The PDK used here is IHP SG13G2 with a modified .lib file: the timing, capacitance and power values were changed, while the .lef, .gds and wire RC files are unchanged. All results below are for the modified .lib, and differ from what the original PDK gives.

File: config.mk
export PLATFORM = ihp-sg13g2
export DESIGN_NAME = tx_arbiter
export DESIGN_NICKNAME = d
export VERILOG_FILES = /design/src/rtl/tx_arb_pkg.sv /design/src/rtl/tx_rr_picker.sv /design/src/rtl/tx_arbiter.sv
export SDC_FILE = /design/constraint.sdc
export NUM_CORES = 1
export LEC_CHECK = 0
export BUFFER_PORTS_ARGS = -buffer_cell sg13g2_buf_1
export CORE_MARGIN = 24
export CORE_UTILIZATION = 40
export DETAILED_ROUTE_END_ITERATION = 7
export GPL_TIMING_DRIVEN = 0
export HOLD_SLACK_MARGIN = 0.15
export LIB_FILES = /design/modified/sg13g2_stdcell_typ_1p20V_25C.lib
export PLACE_DENSITY = 0.78
export SLEW_MARGIN = 30
export SYNTH_ARGS = -nofsm -noshare
export SYNTH_HDL_FRONTEND = slang
export SYNTH_SLANG_ARGS = --single-unit
File: constraint.sdc
create_clock -name clock -period 0.8 [get_ports clock]
set_input_delay 0.16 -clock clock [delete_from_list [all_inputs] [get_ports clock]]
set_output_delay 0.16 -clock clock [all_outputs]
set_load 0.02 [all_outputs]
File: src/rtl/tx_arb_pkg.sv
// Shared types and defaults for the UART transmit arbiter.
// Holds the FSM state encoding and default sizing constants.
package tx_arb_pkg;

    typedef enum logic [1:0] {
        IDLE      = 2'd0,
        START     = 2'd1,
        WAIT_DONE = 2'd2
    } state_t;

    localparam int DEF_NREQ    = 4;
    localparam int DEF_TIMEOUT = 64;

endpackage

File: src/rtl/tx_rr_picker.sv
// Combinational round-robin picker.
// Search begins one past the last grant and wraps modulo NREQ.
module tx_rr_picker #(
    parameter int NREQ = 4,
    parameter int GW   = $clog2(NREQ)
) (
    input  logic [NREQ-1:0] req,
    input  logic [GW-1:0]   last_grant,
    output logic            valid,
    output logic [GW-1:0]   winner
);

    always_comb begin
        valid  = 1'b0;
        winner = '0;
        for (int k = 1; k <= NREQ; k++) begin
            if (!valid && req[(int'(last_grant) + k) % NREQ]) begin
                valid  = 1'b1;
                winner = GW'((int'(last_grant) + k) % NREQ);
            end
        end
    end

endmodule

File: src/rtl/tx_arbiter.sv
// Shares one UART transmitter among NREQ requesters (round-robin),
// drives the start strobe and watches for busy-rise timeout.
module tx_arbiter
    import tx_arb_pkg::*;
#(
    parameter int NREQ    = DEF_NREQ,
    parameter int TIMEOUT = DEF_TIMEOUT
) (
    input  logic                    clock,
    input  logic                    reset_n,
    input  logic [NREQ-1:0]         req,
    input  logic [8*NREQ-1:0]       req_data,
    output logic [NREQ-1:0]         ack,
    output logic                    Tx_start,
    output logic [7:0]              TxD_data,
    input  logic                    TxD_busy,
    output logic [$clog2(NREQ)-1:0] grant_id,
    output logic                    active,
    output logic                    frame_done,
    output logic                    timeout_err
);

    localparam int GW = $clog2(NREQ);
    localparam int CW = $clog2(TIMEOUT + 1);
    localparam logic [NREQ-1:0] ONE = NREQ'(1);

    state_t            r_state;
    logic [GW-1:0]     r_last;
    logic [CW-1:0]     r_cnt;
    logic [NREQ-1:0]   r_ack;
    logic              r_txs;
    logic [7:0]        r_data;
    logic [GW-1:0]     r_gid;
    logic              r_fd;
    logic              r_to;

    logic              w_valid;
    logic [GW-1:0]     w_winner;
    logic [7:0]        w_data;

    tx_rr_picker #(
        .NREQ (NREQ),
        .GW   (GW)
    ) u_pick (
        .req        (req),
        .last_grant (r_last),
        .valid      (w_valid),
        .winner     (w_winner)
    );

    assign w_data = req_data[{w_winner, 3'b000} +: 8];

    always_ff @(posedge clock or negedge reset_n) begin
        if (!reset_n) begin
            r_state <= IDLE;
            r_last  <= GW'(NREQ - 1);
            r_cnt   <= '0;
            r_ack   <= '0;
            r_txs   <= 1'b0;
            r_data  <= '0;
            r_gid   <= '0;
            r_fd    <= 1'b0;
            r_to    <= 1'b0;
        end else begin
            r_ack <= '0;
            r_fd  <= 1'b0;
            r_to  <= 1'b0;
            unique case (r_state)
                IDLE: begin
                    if (w_valid && !TxD_busy) begin
                        r_data  <= w_data;
                        r_gid   <= w_winner;
                        r_last  <= w_winner;
                        r_ack   <= ONE << w_winner;
                        r_cnt   <= '0;
                        r_txs   <= 1'b1;
                        r_state <= START;
                    end
                end
                START: begin
                    if (TxD_busy) begin
                        r_txs   <= 1'b0;
                        r_state <= WAIT_DONE;
                    end else if (r_cnt == CW'(TIMEOUT - 1)) begin
                        // This cycle would make TIMEOUT start-cycles in total.
                        r_txs   <= 1'b0;
                        r_to    <= 1'b1;
                        r_state <= IDLE;
                    end else if (r_cnt != CW'(TIMEOUT)) begin
                        r_cnt <= r_cnt + CW'(1);
                    end
                end
                WAIT_DONE: begin
                    if (!TxD_busy) begin
                        r_fd    <= 1'b1;
                        r_state <= IDLE;
                    end
                end
                default: r_state <= IDLE;
            endcase
        end
    end

    assign ack         = r_ack;
    assign Tx_start    = r_txs;
    assign TxD_data    = r_data;
    assign grant_id    = r_gid;
    assign active      = (r_state != IDLE);
    assign frame_done  = r_fd;
    assign timeout_err = r_to;

endmodule

File: ihp-sg13g2_excerpts/config.mk
# Excerpt of ihp-sg13g2/config.mk
# A value set with ?= is a default, which the design's own settings replace.
export DONT_USE_CELLS += \
sg13g2_lgcp_1 \
sg13g2_sighold \
sg13g2_slgcp_1 \
sg13g2_dfrbp_2
export IO_PLACER_V ?= Metal2
export IO_PLACER_H ?= Metal3
export CORE_MARGIN ?= 17.5
export PLACE_DENSITY ?= 0.65
export MIN_ROUTING_LAYER    ?= Metal2
export MAX_ROUTING_LAYER    ?= Metal5
File: ihp-sg13g2_excerpts/tech.lef
# Excerpt of ihp-sg13g2/lef/sg13g2_tech.lef
LAYER Metal1
  TYPE ROUTING ;
  DIRECTION HORIZONTAL ;
  PITCH 0.42 ;
  WIDTH 0.16 ;
END Metal1
LAYER Metal2
  TYPE ROUTING ;
  DIRECTION VERTICAL ;
  PITCH 0.48 ;
  WIDTH 0.20 ;
END Metal2
LAYER Metal3
  TYPE ROUTING ;
  DIRECTION HORIZONTAL ;
  PITCH 0.42 ;
  WIDTH 0.20 ;
END Metal3
LAYER Metal4
  TYPE ROUTING ;
  DIRECTION VERTICAL ;
  PITCH 0.48 ;
  WIDTH 0.20 ;
END Metal4
LAYER Metal5
  TYPE ROUTING ;
  DIRECTION HORIZONTAL ;
  PITCH 0.42 ;
  WIDTH 0.20 ;
END Metal5
# Excerpt of ihp-sg13g2/lef/sg13g2_stdcell.lef
SITE CoreSite
  CLASS CORE ;
  SIZE 0.48 BY 3.78 ;
END CoreSite
File: ihp-sg13g2_excerpts/setRC.tcl
# Excerpt of ihp-sg13g2/setRC.tcl
# Resistance in kohm and capacitance in pF, per um of wire. Final timing uses extracted values instead.
set_layer_rc -layer Metal2 -resistance 2.53519E-03 -capacitance 1.69121E-04
set_layer_rc -layer Metal3 -resistance 1.54329E-03 -capacitance 1.82832E-04
set_layer_rc -layer Metal4 -resistance 6.31424E-04 -capacitance 1.66454E-04
set_layer_rc -layer Metal5 -resistance 6.84051E-04 -capacitance 8.57431E-05
set_wire_rc -signal -resistance 2.07259E-03 -capacitance 1.73072E-04
set_wire_rc -clock -resistance 2.48603E-03 -capacitance 1.44812E-04
File: ihp-sg13g2_excerpts/modified/cells.lib
/* modified .lib (not the original values) */
/* An excerpt, not the whole library; the values are the modified ones that the flow read. It holds,
   for a selection of cell families, the type with the most instances after synthesis (run 1). Some
   cells of the worst setup path after layout (run 1) are included. Some of that path's arcs have
   their delay table, with only the index points near the path's slews and loads. Of an arc's
   conditions, only those that set its delay on the path are kept. Further tables are examples, with
   their first few index points only. Everything else is left out. */
/* /design/modified/sg13g2_stdcell_typ_1p20V_25C.lib (modified) */
library (sg13g2_stdcell_typ_1p20V_25C) {
  delay_model : table_lookup;
  capacitive_load_unit (1,pf);
  leakage_power_unit : "1pW";
  time_unit : "1ns";
  voltage_unit : "1V";
  nom_voltage : 1.2;
  power_lut_template (POWER_7x7ds1) {
    variable_1 : input_transition_time;
    variable_2 : total_output_net_capacitance;
  }
  lu_table_template (TIMING_DELAY_7x7ds1) {
    variable_1 : input_net_transition;
    variable_2 : total_output_net_capacitance;
  }
  power_lut_template (passive_POWER_7x1ds1) {
    variable_1 : input_transition_time;
  }
  cell (sg13g2_a221oi_1) {
    area : 14.5152;
    cell_leakage_power : 143.649;
    pin (Y) {
      direction : "output";
      function : "!((A1*A2)+(B1*B2)+C1)";
      timing () {
        related_pin : "B1";
        timing_sense : negative_unate;
        timing_type : combinational;
        when : "(A1 * !A2 * B2 * !C1)";
        cell_rise (TIMING_DELAY_7x7ds1) {
          index_1 ("0.0186, 0.0966, 0.174");
          index_2 ("0.001, 0.0234");
          values ( \
            "0.0553526, 0.171815", \
            "0.0708209, 0.189051", \
            "0.0821199, 0.204112" \
          );
        }
      }
    }
    pin (A1) {
      direction : "input";
      capacitance : 0.00341153;
    }
    pin (A2) {
      direction : "input";
      capacitance : 0.00345284;
    }
    pin (B1) {
      direction : "input";
      capacitance : 0.00336321;
    }
    pin (B2) {
      direction : "input";
      capacitance : 0.00347368;
    }
    pin (C1) {
      direction : "input";
      capacitance : 0.00328429;
    }
  }
  cell (sg13g2_and2_1) {
    area : 9.072;
    cell_leakage_power : 176.141;
    pin (X) {
      direction : "output";
      function : "(A*B)";
      timing () {
        related_pin : "A";
        timing_sense : positive_unate;
        timing_type : combinational;
        cell_fall (TIMING_DELAY_7x7ds1) {
          index_1 ("0.0186, 0.0966, 0.174");
          index_2 ("0.001, 0.0234, 0.039");
          values ( \
            "0.0456682, 0.0909614, 0.11925", \
            "0.0728494, 0.119272, 0.147674", \
            "0.0897909, 0.137511, 0.166082" \
          );
        }
      }
    }
    pin (A) {
      direction : "input";
      capacitance : 0.00366129;
    }
    pin (B) {
      direction : "input";
      capacitance : 0.00365201;
    }
  }
  cell (sg13g2_buf_1) {
    area : 7.2576;
    cell_leakage_power : 172.095;
    pin (X) {
      direction : "output";
      function : "A";
    }
    pin (A) {
      direction : "input";
      capacitance : 0.00328192;
    }
  }
  cell (sg13g2_buf_4) {
    area : 14.5152;
    pin (X) {
      direction : "output";
      function : "A";
      timing () {
        related_pin : "A";
        timing_sense : positive_unate;
        timing_type : combinational;
        cell_fall (TIMING_DELAY_7x7ds1) {
          index_1 ("0.0186, 0.0966");
          index_2 ("0.001, 0.0936");
          values ( \
            "0.0387157, 0.0785205", \
            "0.061904, 0.102334" \
          );
        }
      }
    }
    pin (A) {
      direction : "input";
      capacitance : 0.00536812;
    }
  }
  cell (sg13g2_dfrbpq_1) {
    area : 48.9888;
    cell_leakage_power : 786.195;
    pin (Q) {
      direction : "output";
      function : "IQ";
    }
    pin (CLK) {
      direction : "input";
      capacitance : 0.00268659;
      internal_power () {
        rise_power (passive_POWER_7x1ds1) {
          index_1 ("0.0186, 0.0966");
          values ( \
            "0.00607574, 0.00586328" \
          );
        }
      }
    }
    pin (D) {
      direction : "input";
      capacitance : 0.00137703;
    }
    pin (RESET_B) {
      direction : "input";
      capacitance : 0.00493406;
    }
    ff (IQ,IQN) {
      clear : "RESET_B'";
      clocked_on : "CLK";
      next_state : "D";
    }
  }
  cell (sg13g2_dfrbpq_2) {
    area : 50.8032;
    pin (Q) {
      direction : "output";
      function : "IQ";
      timing () {
        related_pin : "CLK";
        timing_sense : non_unate;
        timing_type : rising_edge;
        cell_fall (TIMING_DELAY_7x7ds1) {
          index_1 ("0.0186, 0.0966, 0.174");
          index_2 ("0.001, 0.0468");
          values ( \
            "0.121761, 0.167293", \
            "0.149192, 0.194672", \
            "0.167672, 0.213148" \
          );
        }
      }
    }
    pin (CLK) {
      direction : "input";
      capacitance : 0.00269569;
    }
    pin (D) {
      direction : "input";
      capacitance : 0.00138058;
    }
    pin (RESET_B) {
      direction : "input";
      capacitance : 0.0049768;
    }
    ff (IQ,IQN) {
      clear : "RESET_B'";
      clocked_on : "CLK";
      next_state : "D";
    }
  }
  cell (sg13g2_inv_1) {
    area : 5.4432;
    cell_leakage_power : 76.2339;
    pin (Y) {
      direction : "output";
      function : "!(A)";
      timing () {
        related_pin : "A";
        timing_sense : negative_unate;
        timing_type : combinational;
        cell_rise (TIMING_DELAY_7x7ds1) {
          index_1 ("0.0186, 0.0966");
          index_2 ("0.001, 0.0234, 0.039");
          values ( \
            "0.0170687, 0.0704644, 0.106354", \
            "0.0330617, 0.105725, 0.143044" \
          );
        }
      }
      internal_power () {
        related_pin : "A";
        rise_power (POWER_7x7ds1) {
          index_1 ("0.0186, 0.0966");
          index_2 ("0.001, 0.0234");
          values ( \
            "0.00132098, 0.0016987", \
            "0.00132059, 0.00148844" \
          );
        }
      }
    }
    pin (A) {
      direction : "input";
      capacitance : 0.00346961;
    }
  }
  cell (sg13g2_mux2_1) {
    area : 18.144;
    cell_leakage_power : 357.192;
    pin (X) {
      direction : "output";
      function : "(!S*A0)+(S*A1)";
      timing () {
        related_pin : "S";
        timing_sense : positive_unate;
        timing_type : combinational;
        when : "(!A0 * A1)";
        cell_fall (TIMING_DELAY_7x7ds1) {
          index_1 ("0.0186, 0.0966");
          index_2 ("0.001, 0.0234");
          values ( \
            "0.0530332, 0.0853105", \
            "0.0679728, 0.100362" \
          );
        }
      }
      internal_power () {
        related_pin : "S";
        rise_power (POWER_7x7ds1) {
          index_1 ("0.0186, 0.0966");
          index_2 ("0.001, 0.0234");
          values ( \
            "0.00644451, 0.00671473", \
            "0.00637966, 0.00663618" \
          );
        }
      }
    }
    pin (A0) {
      direction : "input";
      capacitance : 0.00342008;
    }
    pin (A1) {
      direction : "input";
      capacitance : 0.00354807;
    }
    pin (S) {
      direction : "input";
      capacitance : 0.00621188;
    }
  }
  cell (sg13g2_nand3_1) {
    area : 9.072;
    cell_leakage_power : 74.9789;
    pin (Y) {
      direction : "output";
      function : "!(A*B*C)";
      timing () {
        related_pin : "B";
        timing_sense : negative_unate;
        timing_type : combinational;
        cell_fall (TIMING_DELAY_7x7ds1) {
          index_1 ("0.0186, 0.0966");
          index_2 ("0.001, 0.0234");
          values ( \
            "0.0335883, 0.118845", \
            "0.0499596, 0.140531" \
          );
        }
      }
    }
    pin (A) {
      direction : "input";
      capacitance : 0.00331174;
    }
    pin (B) {
      direction : "input";
      capacitance : 0.00346091;
    }
    pin (C) {
      direction : "input";
      capacitance : 0.00342605;
    }
  }
  cell (sg13g2_nor2_1) {
    area : 7.2576;
    cell_leakage_power : 111.947;
    pin (Y) {
      direction : "output";
      function : "!(A+B)";
      timing () {
        related_pin : "A";
        timing_sense : negative_unate;
        timing_type : combinational;
        cell_rise (TIMING_DELAY_7x7ds1) {
          index_1 ("0.0186, 0.0966, 0.174");
          index_2 ("0.001, 0.0234, 0.039");
          values ( \
            "0.0226519, 0.0933752, 0.141856", \
            "0.0354297, 0.110182, 0.158825", \
            "0.0423727, 0.124846, 0.17411" \
          );
        }
      }
    }
    pin (A) {
      direction : "input";
      capacitance : 0.00319271;
    }
    pin (B) {
      direction : "input";
      capacitance : 0.00306501;
    }
  }
  cell (sg13g2_o21ai_1) {
    area : 9.072;
    cell_leakage_power : 140.57;
    pin (Y) {
      direction : "output";
      function : "!((A1+A2)*B1)";
      timing () {
        related_pin : "A2";
        timing_sense : negative_unate;
        timing_type : combinational;
        cell_rise (TIMING_DELAY_7x7ds1) {
          index_1 ("0.0186, 0.0966");
          index_2 ("0.001, 0.0234, 0.039");
          values ( \
            "0.0391841, 0.144964, 0.216903", \
            "0.0588913, 0.168835, 0.24101" \
          );
        }
      }
    }
    pin (A1) {
      direction : "input";
      capacitance : 0.00472017;
    }
    pin (A2) {
      direction : "input";
      capacitance : 0.00467684;
    }
    pin (B1) {
      direction : "input";
      capacitance : 0.00449348;
    }
  }
  cell (sg13g2_or3_1) {
    area : 12.7008;
    cell_leakage_power : 179.227;
    pin (X) {
      direction : "output";
      function : "(A+B+C)";
      timing () {
        related_pin : "A";
        timing_sense : positive_unate;
        timing_type : combinational;
        cell_rise (TIMING_DELAY_7x7ds1) {
          index_1 ("0.0186, 0.0966, 0.174");
          index_2 ("0.001, 0.0234");
          values ( \
            "0.0329238, 0.0674205", \
            "0.0537754, 0.0884733", \
            "0.0679519, 0.103207" \
          );
        }
      }
    }
    pin (A) {
      direction : "input";
      capacitance : 0.00347627;
    }
    pin (B) {
      direction : "input";
      capacitance : 0.00338702;
    }
    pin (C) {
      direction : "input";
      capacitance : 0.00322013;
    }
  }
  cell (sg13g2_xor2_1) {
    area : 14.5152;
    cell_leakage_power : 256.896;
    pin (X) {
      direction : "output";
      function : "(A^B)";
      timing () {
        related_pin : "A";
        timing_sense : non_unate;
        timing_type : combinational;
        cell_rise (TIMING_DELAY_7x7ds1) {
          index_1 ("0.0186, 0.0966");
          index_2 ("0.001, 0.0234");
          values ( \
            "0.0475682, 0.15444", \
            "0.0707451, 0.181251" \
          );
        }
      }
    }
    pin (A) {
      direction : "input";
      capacitance : 0.00781357;
    }
    pin (B) {
      direction : "input";
      capacitance : 0.00698443;
    }
  }
}
The following results are with the modified .lib, not the original.
=== Word-level counts from Yosys, hierarchy flattened ===
Cells that the tools add are included.

* Add/sub/neg operators: 5
* Eq/ne operators: 10
* Shift operators: 2
* Bitwise logic cells: 4
* $lt $le $gt $ge: 4
* Reduce and logical (&&, ||, !) cells: 19
* Mux-type cells: 41

{| class="wikitable"
|+ Operators with widths
! kind !! number
|-
| variable part select 32 x 6 -> 8 bit || 1
|-
| 2-to-1 mux 7 bit || 4
|-
| 2-to-1 mux 1 bit || 20
|-
| < comparator 3 x 4 -> 1 bit, second input constant || 4
|-
| 2-to-1 mux 2 bit || 8
|-
| one-hot mux 7 bit (2 select lines) || 1
|-
| inequality test 2 bit, second input constant || 5
|-
| binary-select mux 1 bit (select 2 bit) || 4
|-
| 2-to-1 mux 4 bit || 2
|-
| OR reduction 2 bit || 4
|-
| adder 7 x 1 -> 7 bit, second input constant || 1
|-
| == test 7 x 6 -> 1 bit, second input constant || 1
|-
| inequality test 7 bit, second input constant || 1
|-
| one-hot mux 2 bit (3 select lines) || 1
|-
| AND reduction 3 bit || 2
|-
| AND reduction 5 bit || 1
|-
| adder 2 x 1 -> 2 bit, second input constant || 2
|-
| adder 2 bit, second input constant || 2
|-
| bitwise AND 1 bit, first input constant || 4
|-
| logical AND 1 bit || 4
|-
| zero test 1 bit || 4
|-
| nonzero test 2 bit || 2
|-
| left shift 1 x 2 -> 4 bit, first input constant || 1
|-
| inequality test 3 bit, second input constant || 1
|-
| other kinds (5) || 5
|}

* Logic and storage cells: 94
* Output and inout bits: 18
* Register bits: 28
* Input bits: 39

=== Logic depth before layout (Yosys ltp) ===
Gate-level depths: netlist (run 1).

* Word-level depth: 19
* Gate-level depth with buffers: 7
* Gate-level depth less buffers: 5

=== Modules after synthesis ===
Synthesis (run 1) repeated with hierarchy kept, for this count alone.

* Cell total of the unflattened synthesis: 140
* Area, all modules: 2,734.2 um^2

{| class="wikitable"
|+ Modules (own cells, without submodules)
! module !! instances !! area an instance (um^2) !! sequential area each (um^2) !! cells each
|-
| tx_arbiter || 1 || 2,585.4 || 1,371.7 || 125
|-
| tx_rr_picker || 1 || 148.7 || 0.0 || 15
|}

=== Least setup slack after synthesis (run 1) ===
Ideal clock, no wire load.

* Kind: register to register
* From: reg r_cnt[0]
* To: reg r_cnt[5]
* Required time: 0.717 ns
* Arrival time: 0.705 ns
* Setup time: 0.083 ns
* Clock period less this slack: 0.787 ns
* Buffers on the path: 1
* Stages on the path, launching flop included: 7
* Path slack: 0.013 ns
* Cell sequence: dfrbpq_1 -> and4_2 -> nand4_1 -> nand3_1 -> buf_4 -> a21o_1 -> a21o_1

* Longest elaborated chain between the ends: 5
* Elaborated cells between the ends (all ways): 10
* Classes of those cells: add/sub (1); eq/ne (4); mux (4); reduce/logical (1)

{| class="wikitable"
|+ Ends and longest elaborated chain
! element !! line !! source
|-
| start, declared || tx_arbiter.sv:29 || <nowiki>logic [CW-1:0] r_cnt;</nowiki>
|-
| start signal, assigned || tx_arbiter.sv:90 || <nowiki>r_cnt <= r_cnt + CW'(1);</nowiki>
|-
| adder 7 x 1 -> 7 bit || tx_arbiter.sv:90 ||
|-
| 2-to-1 mux 7 bit || tx_arbiter.sv:89 || <nowiki>end else if (r_cnt != CW'(TIMEOUT)) begin</nowiki>
|-
| 2-to-1 mux 7 bit || tx_arbiter.sv:84 || <nowiki>end else if (r_cnt == CW'(TIMEOUT - 1)) begin</nowiki>
|-
| 2-to-1 mux 7 bit || tx_arbiter.sv:81 || <nowiki>if (TxD_busy) begin</nowiki>
|-
| one-hot mux 7 bit (2 select lines) || tx_arbiter.sv:68 || <nowiki>unique case (r_state)</nowiki>
|}

Parallel ways exist; a longest one is shown, timed or not. The select of a mux whose other input is x is not followed.
A chain may end at the register's enable or synchronous reset.

=== Worst setup path in the final report (run 1) ===
* From: reg r_last[0]
* To: reg r_data[4] (netlist: TxD_data[4])

* Longest elaborated chain between the ends: 16
* Elaborated cells between the ends (all ways): 33
* Classes of those cells: add/sub (4); shift (1); mux (20); reduce/logical (8)

{| class="wikitable"
|+ Ends and longest elaborated chain
! element !! line !! source
|-
| start, declared || tx_arbiter.sv:28 || <nowiki>logic [GW-1:0] r_last;</nowiki>
|-
| start signal, assigned || tx_arbiter.sv:56 || <nowiki>r_last <= GW'(NREQ - 1);</nowiki>
|-
| start signal, assigned || tx_arbiter.sv:73 || <nowiki>r_last <= w_winner;</nowiki>
|-
| parallel branches: the longest is 16 deep, another holds adder 2 x 1 -> 2 bit || n/a ||
|-
| end signal, assigned || tx_arbiter.sv:71 || <nowiki>r_data <= w_data;</nowiki>
|-
| end, declared || tx_arbiter.sv:32 || <nowiki>logic [7:0] r_data;</nowiki>
|}

Parallel ways; which one is timed is not known. The select of a mux whose other input is x is not followed.

=== Use of the excerpt's cells after synthesis (run 1) ===
{| class="wikitable"
|+ Instances and area
! library cell !! number !! total area (um^2)
|-
| inv_1 || 36 || 196.0
|-
| dfrbpq_1 || 28 || 1,371.7
|-
| nor2_1 || 19 || 137.9
|-
| mux2_1 || 17 || 308.4
|-
| a221oi_1 || 8 || 116.1
|-
| o21ai_1 || 8 || 72.6
|-
| and2_1 || 6 || 54.4
|-
| nand3_1 || 6 || 54.4
|-
| buf_1 || 5 || 36.3
|-
| xor2_1 || 3 || 43.5
|-
| buf_4 || 2 || 29.0
|-
| or3_1 || 1 || 12.7
|-
| other types (12) || 37 || 368.2
|-
| all cells || 176 || 2,801.4
|}

=== Worst setup path after layout (run 1), arc by arc ===
Extracted parasitics: loads include the wires, and delays are computed at the effective capacitance, not at the whole load.

* Kind: register to register
* Launch clock arrival: 0.1200 ns

{| class="wikitable"
|+ Arcs
! library cell !! arc !! edge in and out !! input wire delay (ns) !! input slew (ns) !! load capacitance (pF) !! arc delay (ns) !! arrival at the output (ns)
|-
| dfrbpq_2 || CLK->Q || rise->fall || 0.0000 || 0.0301 || 0.0151 || 0.1397 || 0.2598
|-
| and2_1 || A->X || fall->fall || 0.0002 || 0.0264 || 0.0091 || 0.0647 || 0.3247
|-
| o21ai_1 || A2->Y || fall->rise || 0.0001 || 0.0311 || 0.0058 || 0.0652 || 0.3900
|-
| nand3_1 || B->Y || rise->fall || 0.0000 || 0.0617 || 0.0056 || 0.0606 || 0.4506
|-
| buf_2 || A->X || fall->fall || 0.0001 || 0.0464 || 0.0255 || 0.0660 || 0.5167
|-
| buf_2 || A->X || fall->fall || 0.0008 || 0.0318 || 0.0295 || 0.0651 || 0.5827
|-
| buf_4 || A->X || fall->fall || 0.0003 || 0.0355 || 0.0559 || 0.0669 || 0.6499
|-
| mux2_1 || S->X || fall->fall || 0.0004 || 0.0350 || 0.0048 || 0.0617 || 0.7119
|-
| a221oi_1 || B1->Y || fall->rise || 0.0000 || 0.0192 || 0.0037 || 0.0696 || 0.7816
|}

* Arrival time: 0.7816 ns
* Required time: 0.8254 ns
* Path slack: 0.0438 ns

The following results are with the modified .lib, not the original.
==> reports/qor.yml, run 1 <==
tightestPinTransition_ns: 0.1463
ctsHoldBuffers: 0
hp-class: "in2reg"
endpoint_kind: "flip-flop"
area_delta_synth_final_pct: 23.96
nets: 295
ys_types: 24
ff2ff_path_depth: 8
tap_cells: 0
place_hpwl_mm: 5.017
pin_count: 57
total_leakage_power_uw: 0.3033
wl_mm: 6.161
synthTopCellsByArea: "dfrbpq_1 49%, mux2_1 11%, inv_1 7.0%, nor2_1 4.9%, a221oi_1 4.1%"
drv_fanout: 0
relSlewSlack_pct: 94.17
drive_gt1_share_pct: 9.843
ys_ff_latch: 28
core_um2: 6630
power_uw: 3496
crit_required_ns: 0.83
path_max_fanout: 8
syn_avg_cell_area_um2: 15.92
utilization_pct: 52.38
antenna_left: 0
grt_max_degree: 9
grt_usage_pct: 4.880
antenna_cells: 0
hold_end: "frame_done"
synth.most_common_cell: "inv_1"
outcome: "finished, final reports clean"
drc: 0
hold_path.startpoint: "TxD_busy"
wl_per_cell_um: 24.26
clock.fmax_ghz: 1.322
die_x_um: 131.7
clock_skew_ns: 0.002384
postSynthNetCount: 215
critPathLaunchType: "flip-flop"
yosys.area.top_type: "dfrbpq_1"
cts_tree: "done"
period_needed_ns: 0.7562
clk_latency_ns: 0.12
synth_flop_cell: "dfrbpq_1"
worstReg2RegStart: "r_last[0]"
via_count: 1430
grt_pass1_wl_mm: 9.583
synthTopCellsByCount: "36 x inv_1, 28 x dfrbpq_1, 19 x nor2_1, 17 x mux2_1"
final.period_utilization_pct: 94.53
cp.arrival_ns: 0.78
io_buffers: 56
initial_core_util_pct: 42.26
cts_buffers: 5
drtPass1Iterations: 4
hold_depth: 2
htreeDepth: 2
cts.sinks: 28
drv_cap: 0
hold_violations: 0
antenna_found_initial: 0
grt_pass1_vias: 1527
finalSetupViolCount: 0
grt.overflow.total: 0
crit_type: "reg2reg"
drtIter0Drc: 67
synth-seq-area-share_pct: 48.97
viasPerCell: 5.630
globalplace.congestion: 0.5373
rows: 21
die_h_um: 131.7
rr_endpoint: "TxD_data[4]"
cts_root_buf: "buf_4"
cts_buffer_depth: 2
synthesis.area_um2: 2801
synth_top_area_share_pct: 48.97
powerDensity_nw_per_um2: 1007
ir_drop_mv: 7.658
path_clk_slew_ns: 0.03
syn_inst: 176
slew_violations: 0
die_area_um2: 17340
r2r_slack_ns: 0.04
yosysWarnings: 1
[registers in the layout, indices dropped and copies added (netlist names)]
name and count:
r_state 2, r_cnt 7, timeout_err 1, ack 4, Tx_start 1, grant_id 2
frame_done 1, r_last 2, TxD_data 8
[cell usage in the layout (no fill, tap or decap), drive strengths merged]
cell	netlist	final
a21o	5	5
a21oi	5	5
a221oi	8	8
a22oi	2	2
and2	6	6
and4	1	1
buf	8	86
dfrbpq	28	28
inv	36	36
mux2	17	17
nand2	3	3
nand2b	5	5
nand3	6	6
nand4	3	3
nor2	19	19
nor2b	4	4
nor3	5	5
nor4	2	2
o21ai	8	8
or2	1	1
or3	1	1
xor2	3	3
[worst max-delay path by stage]
stage / end / depth (start not counted) / slack, ns / start
floorplan: r_cnt[5] / 6 / 0.01 / r_cnt[0]
global placement: TxD_data[5] / 8 / -0.1 / req[1]
detailed placement: TxD_data[6] / 9 / -0.21 / req[3]
CTS: TxD_data[4] / 7 / 0.01 / r_last[0]
global route: TxD_data[7] / 8 / -0.01 / r_last[0]
finish: TxD_data[4] / 8 / 0.04 / r_last[0]
[layout make-up]
type / instances / area (um2)
Clock buffer: 5 / 72.58
Buffer: 7 / 70.76
Fill cell: 375 / 3157
Multi-Input combinational cell: 104 / 1178
Sequential cell: 28 / 1379
Inverter: 36 / 196.0
Timing Repair Buffer: 74 / 577.0
[power breakdown]
part	internal, uW	switching [uW]	total (uW)
sequential	1380	218	1600
clock	116	279	396
combinational	516	987	1500
total	2010	1480	3500
[critical path, stage by stage (launching register included)]
cell	delay (ns)
dfrbpq_2	0.14
and2_1	0.06
o21ai_1	0.07
nand3_1	0.06
buf_2	0.07
buf_2	0.07
buf_4	0.07
mux2_1	0.06
a221oi_1	0.07
[per-stage QoR]
stage | worst slack [ns] | cells | TNS, ns | hold slack, ns | cell area [um2]
6_report | 0.04377 | 254 | 0 | 0.1847 | 3473
5_1_grt | -0.01142 | 254 | -0.01335 | 0.1852 | 3473
4_1_cts | 0.009756 | 253 | 0 | 0.1794 | 3440
3_5_place_dp | -0.2105 | 242 | -2.558 | 0.1916 | 3280
3_3_place_gp | -0.09880 | 232 | -0.8816 | 0.1907 | 3208
2_1_floorplan | 0.01267 | 176 | 0 | 0.1745 | 2801
[timing repair]
| action | 4_1_cts | 5_1_grt |
|---|---|---|
| setup endpoints to repair | 21 | 18 |
| resized for setup | 9 | 9 |
| pin swaps | 3 | 7 |
| setup buffers | 7 | 2 |
| hold endpoints to repair | 0 | 0 |
[cell families (layout without fill, tap and decap cells)]
logic type / count (synthesis) / count (layout) / share of synthesized area [%]
AO/OA/AOI/OAI: 28 / 28 / 11.40
flip-flops: 28 / 28 / 48.97
XOR/XNOR: 3 / 3 / 1.554
buffers and inverters: 44 / 122 / 9.651
multiplexers: 17 / 17 / 11.01
AND/OR/NAND/NOR: 56 / 56 / 17.42
[per-layer routing]
| metal | track usage, % | wire (um) | vias to the layer above |
|---|---|---|---|
| Metal3 | 8.293 | 2882 | 24 |
| Metal5 | 0 | 0 | - |
| Metal2 | 11.57 | 3178 | 647 |
| Metal4 | 0 | 99 | 0 |
| Metal1 | - | - | 759 |
Note: power is estimated with default switching activity, not from simulation.
==> inputs of run 2 (changes only) <==
--- a/config.mk
+++ b/config.mk
@@ -5,6 +5,7 @@
 export SDC_FILE = /design/constraint.sdc
 export NUM_CORES = 1
 export LEC_CHECK = 0
+export ABC_AREA = 1
 export BUFFER_PORTS_ARGS = -buffer_cell sg13g2_buf_1
 export CORE_MARGIN = 24
 export CORE_UTILIZATION = 40
@@ -12,8 +13,7 @@
 export GPL_TIMING_DRIVEN = 0
 export HOLD_SLACK_MARGIN = 0.15
 export LIB_FILES = /design/modified/sg13g2_stdcell_typ_1p20V_25C.lib
-export PLACE_DENSITY = 0.78
-export SLEW_MARGIN = 30
+export PLACE_DENSITY = 0.76
 export SYNTH_ARGS = -nofsm -noshare
 export SYNTH_HDL_FRONTEND = slang
 export SYNTH_SLANG_ARGS = --single-unit
The following results are with the modified .lib, not the original.
==> run 2 against run 1 <==
  * The run now ends with negative setup slack unresolved
  * Synthesized cell count increased by 45%
  * Global-route usage is 0.70 points higher
  * Die area is 11% higher
  * Utilization grew 3.6 points
  * Synthesized area rose by 17%
==> reports/qor.yml, run 2 <==
pin_count: 57
cts_tree: "done"
largest_register_ffs: 8
synth.most_common_cell: "nor2_1"
drv_fanout: 0
wl_per_cell_um: 23.85
synth_flop_cell: "dfrbpq_1"
cts_buffers: 5
antenna_left: 0
yosys.area.top_type: "dfrbpq_1"
crit_required_ns: 0.84
postSynthNetCount: 295
rows: 23
final_cell_mix: "72 x buf_1, 46 x nor2_1, 32 x inv_1, 28 x nor2_2, 27 x dfrbpq_1"
path_max_fanout: 8
failed_checks: "negative setup slack"
total_leakage_power_uw: 0.3408
period_needed_ns: 0.9007
drive_gt1_share_pct: 26.15
core_um2: 7845
grt_usage_pct: 5.577
die_h_um: 138.5
synthTopCellsByCount: "63 x nor2_1, 33 x inv_1, 28 x dfrbpq_1, 26 x nand2_1, 26 x nor3_1"
path_clk_slew_ns: 0.03
htreeDepth: 2
slew_violations: 0
relSlewSlack_pct: 94.00
die_area_um2: 19180
globalplace.congestion: 0.5513
ys_ff_latch: 28
endpoint_kind: "flip-flop"
cts_buffer_depth: 2
die_x_um: 138.5
drtPass1Iterations: 4
synth-seq-area-share_pct: 41.88
final.period_utilization_pct: 112.6
crit_type: "reg2reg"
antenna_cells: 0
hp-class: "in2reg"
cts_root_buf: "buf_4"
drv_cap: 0
final_common_cell: "buf_1"
synthesis.area_um2: 3275
initial_core_util_pct: 41.74
ir_drop_mv: 20.49
clock_skew_ns: 0.004176
critPathLaunchType: "flip-flop"
tap_cells: 0
grt_setup_unrepaired: "yes"
powerDensity_nw_per_um2: 1507
finalSetupViolCount: 24
drtIter0Drc: 96
place_area_um2: 3769
place_hpwl_mm: 6.102
clock.fmax_ghz: 1.110
syn_avg_cell_area_um2: 12.79
drc: 0
synthTopCellsByArea: "dfrbpq_1 42%, nor2_1 14%, nor3_1 7.2%, nand2_1 5.8%, nor2b_1 5.5%"
yosysWarnings: 1
grt.overflow.total: 0
finalInstanceArea_um2: 4389
io_buffers: 56
antenna_found_initial: 0
area_delta_synth_final_pct: 34.02
fin_ws_ns: -0.1007
cts.sinks: 28
grt_max_degree: 9
hold_violations: 0
outcome: "finished, violations left"
syn_inst: 256
post-place-ws_ns: -0.2795
utilization_pct: 55.94
clk_latency_ns: 0.12
synth_top_area_share_pct: 41.88
grt_pass1_vias: 1879
viasPerCell: 5.431
via_count: 1890
nets: 389
wl_mm: 8.300
cp.arrival_ns: 0.94
tightestPinTransition_ns: 0.1506
grt_pass1_wl_mm: 11.97
ys_types: 24
run 2: cell count changes in the layout (fill, tap and decap cells not counted), moves of 10 or more:
cell / before / now
buf_8: 1 / 11
mux2_1: 17 / 0
nand2_1: 3 / 24
nor2_1: 19 / 46
nor2_2: 0 / 28
nor2b_1: 4 / 19
nor3_2: 1 / 16
run 2: repair_timing:
item                       in CTS  in global routing
resized for setup              38                 31
setup buffers                  11                  7
pin swaps                      11                 10
hold endpoints to repair        1                  0
hold buffers                    1                  0
cloned                          0                  0
setup endpoints to repair      25                 24
run 2: worst paths after layout:
check	from	endpoint	slack [ns]	cells after the start
max	r_last[0]	TxD_data[3]	-0.10	17
min	TxD_busy	r_state[1]	0.18	3
max reg2reg	r_last[0]	TxD_data[3]	-0.10	17
min reg2reg	r_cnt[5]	r_cnt[5]	0.19	2
max in group asynchronous	reset_n	ack[2]	0.31	3
min in group asynchronous	reset_n	r_cnt[5]	0.31	2
run 2: final cells by class:
cell class / count / area (um2)
plain buffers: 6 / 97.98
clock buffers: 5 / 72.58
fillers: 457 / 3456
inverters: 37 / 225.0
multi-input cells: 185 / 1785
flip-flops and latches: 28 / 1374
repair buffers: 87 / 834.6
run 2: power by group:
group          switching, uW  internal [uW]
sequential               207           1440
combinational           3100           1470
clock                    289            116
total                   3590           3020
run 2: critical path, cell delays in order, from the launching register on:
cell      delay, ns
dfrbpq_2       0.14
buf_8          0.05
buf_4          0.05
nor2b_1        0.06
nor2_2         0.03
nor2_2         0.05
nor2_2         0.03
nor2_2         0.05
nor2_1         0.03
nor2b_1        0.05
nor2b_2        0.04
buf_8          0.05
buf_8          0.05
nor3_2         0.06
nor2_2         0.02
nand2_1        0.02
nor2b_1        0.02
nor2b_1        0.02
run 2: logic make-up (layout without fill, tap and decap cells):
logic type	after synthesis	after routing	synth area share, %
AO/OA/AOI/OAI	20	20	5.928
buffers and inverters	43	135	9.252
flip-flops	28	28	41.88
AND/OR/NAND/NOR	165	165	42.94
run 2: layer usage:
| metal | vias up | wire, um | GRT usage (%) |
|---|---|---|---|
| Metal1 | 1010 | - | - |
| Metal5 | - | 7 | 0 |
| Metal4 | 2 | 199 | 0 |
| Metal2 | 829 | 4455 | 13.42 |
| Metal3 | 49 | 3637 | 9.328 |
run 2: through the flow:
step                      hold WS [ns]  total power (uW)  cells  setup TNS [ns]
after floorplan                 0.1766              3947    256               0
after global placement          0.1826              4688    312          -1.234
after detailed placement        0.1852              4907    324          -5.305
after CTS                       0.1818              5904    341         -0.4246
after global routing            0.1824              7176    348          -2.600
final                           0.1831              6615    348          -1.361
==> inputs of run 3 (changes only) <==
--- a/config.mk
+++ b/config.mk
@@ -10,7 +10,6 @@
 export CORE_MARGIN = 24
 export CORE_UTILIZATION = 40
 export DETAILED_ROUTE_END_ITERATION = 7
-export GPL_TIMING_DRIVEN = 0
 export HOLD_SLACK_MARGIN = 0.15
 export LIB_FILES = /design/modified/sg13g2_stdcell_typ_1p20V_25C.lib
 export PLACE_DENSITY = 0.76
The following results are with the modified .lib, not the original.
==> run 3 against run 2 <==
  * The run now ends clean
  * Power down 8.8%
  * Global-route usage down 0.50 points
  * Combinational power down 13%
  * Fmax up 13%
  * Die area unchanged
  * Sequential cell count unchanged
  * Sequential power about the same
  * Register-to-register slack better by 0.10 ns
  * Count of clock-buffer cells in the layout unchanged
  * Via count down 2.3%
  * Worst hold slack better by 0.0047 ns
  * Cell count down 0.29%
  * Critical path type unchanged
==> reports/qor.yml, run 3 (same netlist as run 2, synthesis figures left out) <==
finalSetupViolCount: 0
antenna_left: 0
grt.overflow.total: 0
initial_core_util_pct: 41.74
ff_latch_area_um2: 1375
p_clk_share_pct: 6.6
path_cells: "buf_8 > inv_8 > nor2b_2 > nor2_2 > nand2_2 > nor4_2 > nor2_2 > nand2_2 > buf_8 > nor3_2 > nor2_1 > nand2_1 > nor2b_1 > nor2b_1"
crit_path_start: "r_last[0]"
cts_tree: "done"
crit_type: "reg2reg"
post-place-ws_ns: -0.007378
clock.fmax_ghz: 1.250
path_clk_slew_ns: 0.03
drtIter0Drc: 64
die_area_um2: 19180
powerDensity_nw_per_um2: 1416
wl_mm: 7.439
drc: 0
final_cell_mix: "79 x buf_1, 46 x nor2_1, 31 x inv_1, 28 x nor2_2, 26 x dfrbpq_1"
fin_ws_ns: 0.00007483
clock_skew_ns: 0.003349
max_stage_delay_ns: 0.14
area_delta_synth_final_pct: 30.19
nets: 388
cp.depth: 14
total_leakage_power_uw: 0.3420
tap_cells: 0
viasPerCell: 5.323
htreeDepth: 2
globalplace.congestion: 0.5575
worstReg2RegStart: "r_last[0]"
r2r_slack_ns: 0.00007
tightestPinTransition_ns: 0.1409
hp-class: "in2reg"
hold_violations: 0
switching_share_pct: 54.45
grt_pass1_wl_mm: 11.22
drv_fanout: 0
utilization_pct: 54.35
grt_pass1_vias: 1873
cts.sinks: 28
cp.arrival_ns: 0.84
finalInstanceArea_um2: 4264
wl_per_cell_um: 21.44
cts_buffer_depth: 2
drive_gt1_share_pct: 25.65
ff2ff_path_depth: 14
tns_ns: 0
final.period_utilization_pct: 99.99
p_sw_uw: 3287
place_hpwl_mm: 5.839
hold_path.startpoint: "req_data[4]"
crit_required_ns: 0.84
antenna_found_initial: 0
io_buffers: 56
critPathLaunchType: "flip-flop"
hold_depth: 5
grt_setup_unrepaired: "yes"
power.internal_uw: 2749
path_delay_family: "simple AND/OR/NAND/NOR gates"
cts_buffers: 5
final_common_cell: "buf_1"
core_um2: 7845
antenna_cells: 0
drtPass1Iterations: 4
period_needed_ns: 0.7999
grt_max_degree: 9
drv_cap: 0
via_count: 1847
power_frac_seq_pct: 27.4
worst-path-buf-inv: 3
multi_input_area_um2: 1807
die_x_um: 138.5
ir_drop_mv: 14.49
relSlewSlack_pct: 94.38
pwr-share-comb_pct: 66.0
clk_latency_ns: 0.12
die_h_um: 138.5
cts_root_buf: "buf_4"
fill_cells: 469
slew_violations: 0
rows: 23
pin_count: 57
path_max_fanout: 8
place_area_um2: 3874
endpoint_kind: "flip-flop"
cpMaxStageDelayCell: "dfrbpq_2"
largest_register_ffs: 8
grt_usage_pct: 5.074
outcome: "finished, final reports clean"
run 3: cell types whose count changed in the layout (fill, tap and decap cells not counted), moves of 2 or more:
| cell | previous run | this run |
|---|---|---|
| nor3_2 | 16 | 18 |
| nor3_1 | 12 | 10 |
| buf_8 | 11 | 5 |
| buf_1 | 72 | 79 |
run 3: cell type report:
class,instances,area share [%]
clock buffer,5,1.702
inverter,37,5.319
multi-input combinational,185,42.38
sequential,28,32.26
timing repair buffer,92,18.34
run 3: worst reg2reg max path, stage delays in order, from the launching register on:
cell      delay (ns)
dfrbpq_2        0.14
buf_8           0.05
inv_8           0.03
nor2b_2         0.02
nor2_2          0.05
nand2_2         0.06
nor4_2          0.10
nor2_2          0.03
nand2_2         0.05
buf_8           0.06
nor3_2          0.02
nor2_1          0.04
nand2_1         0.03
nor2b_1         0.03
nor2b_1         0.01
run 3: metal layers:
| layer | global-route usage [%] | routed length [um] | vias up |
|---|---|---|---|
| Metal1 | - | - | 995 |
| Metal2 | 11.33 | 3722 | 802 |
| Metal3 | 9.164 | 3445 | 50 |
| Metal4 | 0 | 270 | 0 |
| Metal5 | 0 | 0 | - |
run 3: final timing paths:
check | to
min in group asynchronous | Tx_start
min reg2reg | r_cnt[5]
max | TxD_data[2]
max in group asynchronous | r_cnt[3]
min | TxD_data[4]
max reg2reg | TxD_data[2]
run 3: timing repair:
| item | 4_1_cts | 5_1_grt |
|---|---|---|
| endpoints found under the setup margin | 4 | 20 |
| hold buffers | 1 | 0 |
| resized for setup | 3 | 48 |
| setup buffers | 0 | 8 |
| endpoints found under the hold margin | 1 | 0 |
| pin swaps | 1 | 22 |
run 3: power by group through the flow:
| stage | clock, uW | combinational [uW] | sequential [uW] |
|---|---|---|---|
| final | 398 | 3980 | 1660 |
| after global routing | 469 | 4470 | 1700 |
| after CTS | 420 | 3360 | 1650 |
| after detailed placement | 0 | 3330 | 1650 |
| after global placement | 0 | 3280 | 1650 |
| after floorplan | 0 | 2110 | 1830 |
run 3: through the flow:
| step | power (uW) | hold WS, ns | std cells |
|---|---|---|---|
| 6_report | 6036 | 0.1878 | 347 |
| 3_5_place_dp | 4983 | 0.1898 | 333 |
| 5_1_grt | 6636 | 0.1877 | 347 |
| 3_3_place_gp | 4929 | 0.1827 | 333 |
| 4_1_cts | 5430 | 0.1810 | 339 |
| 2_1_floorplan | 3947 | 0.1766 | 256 |
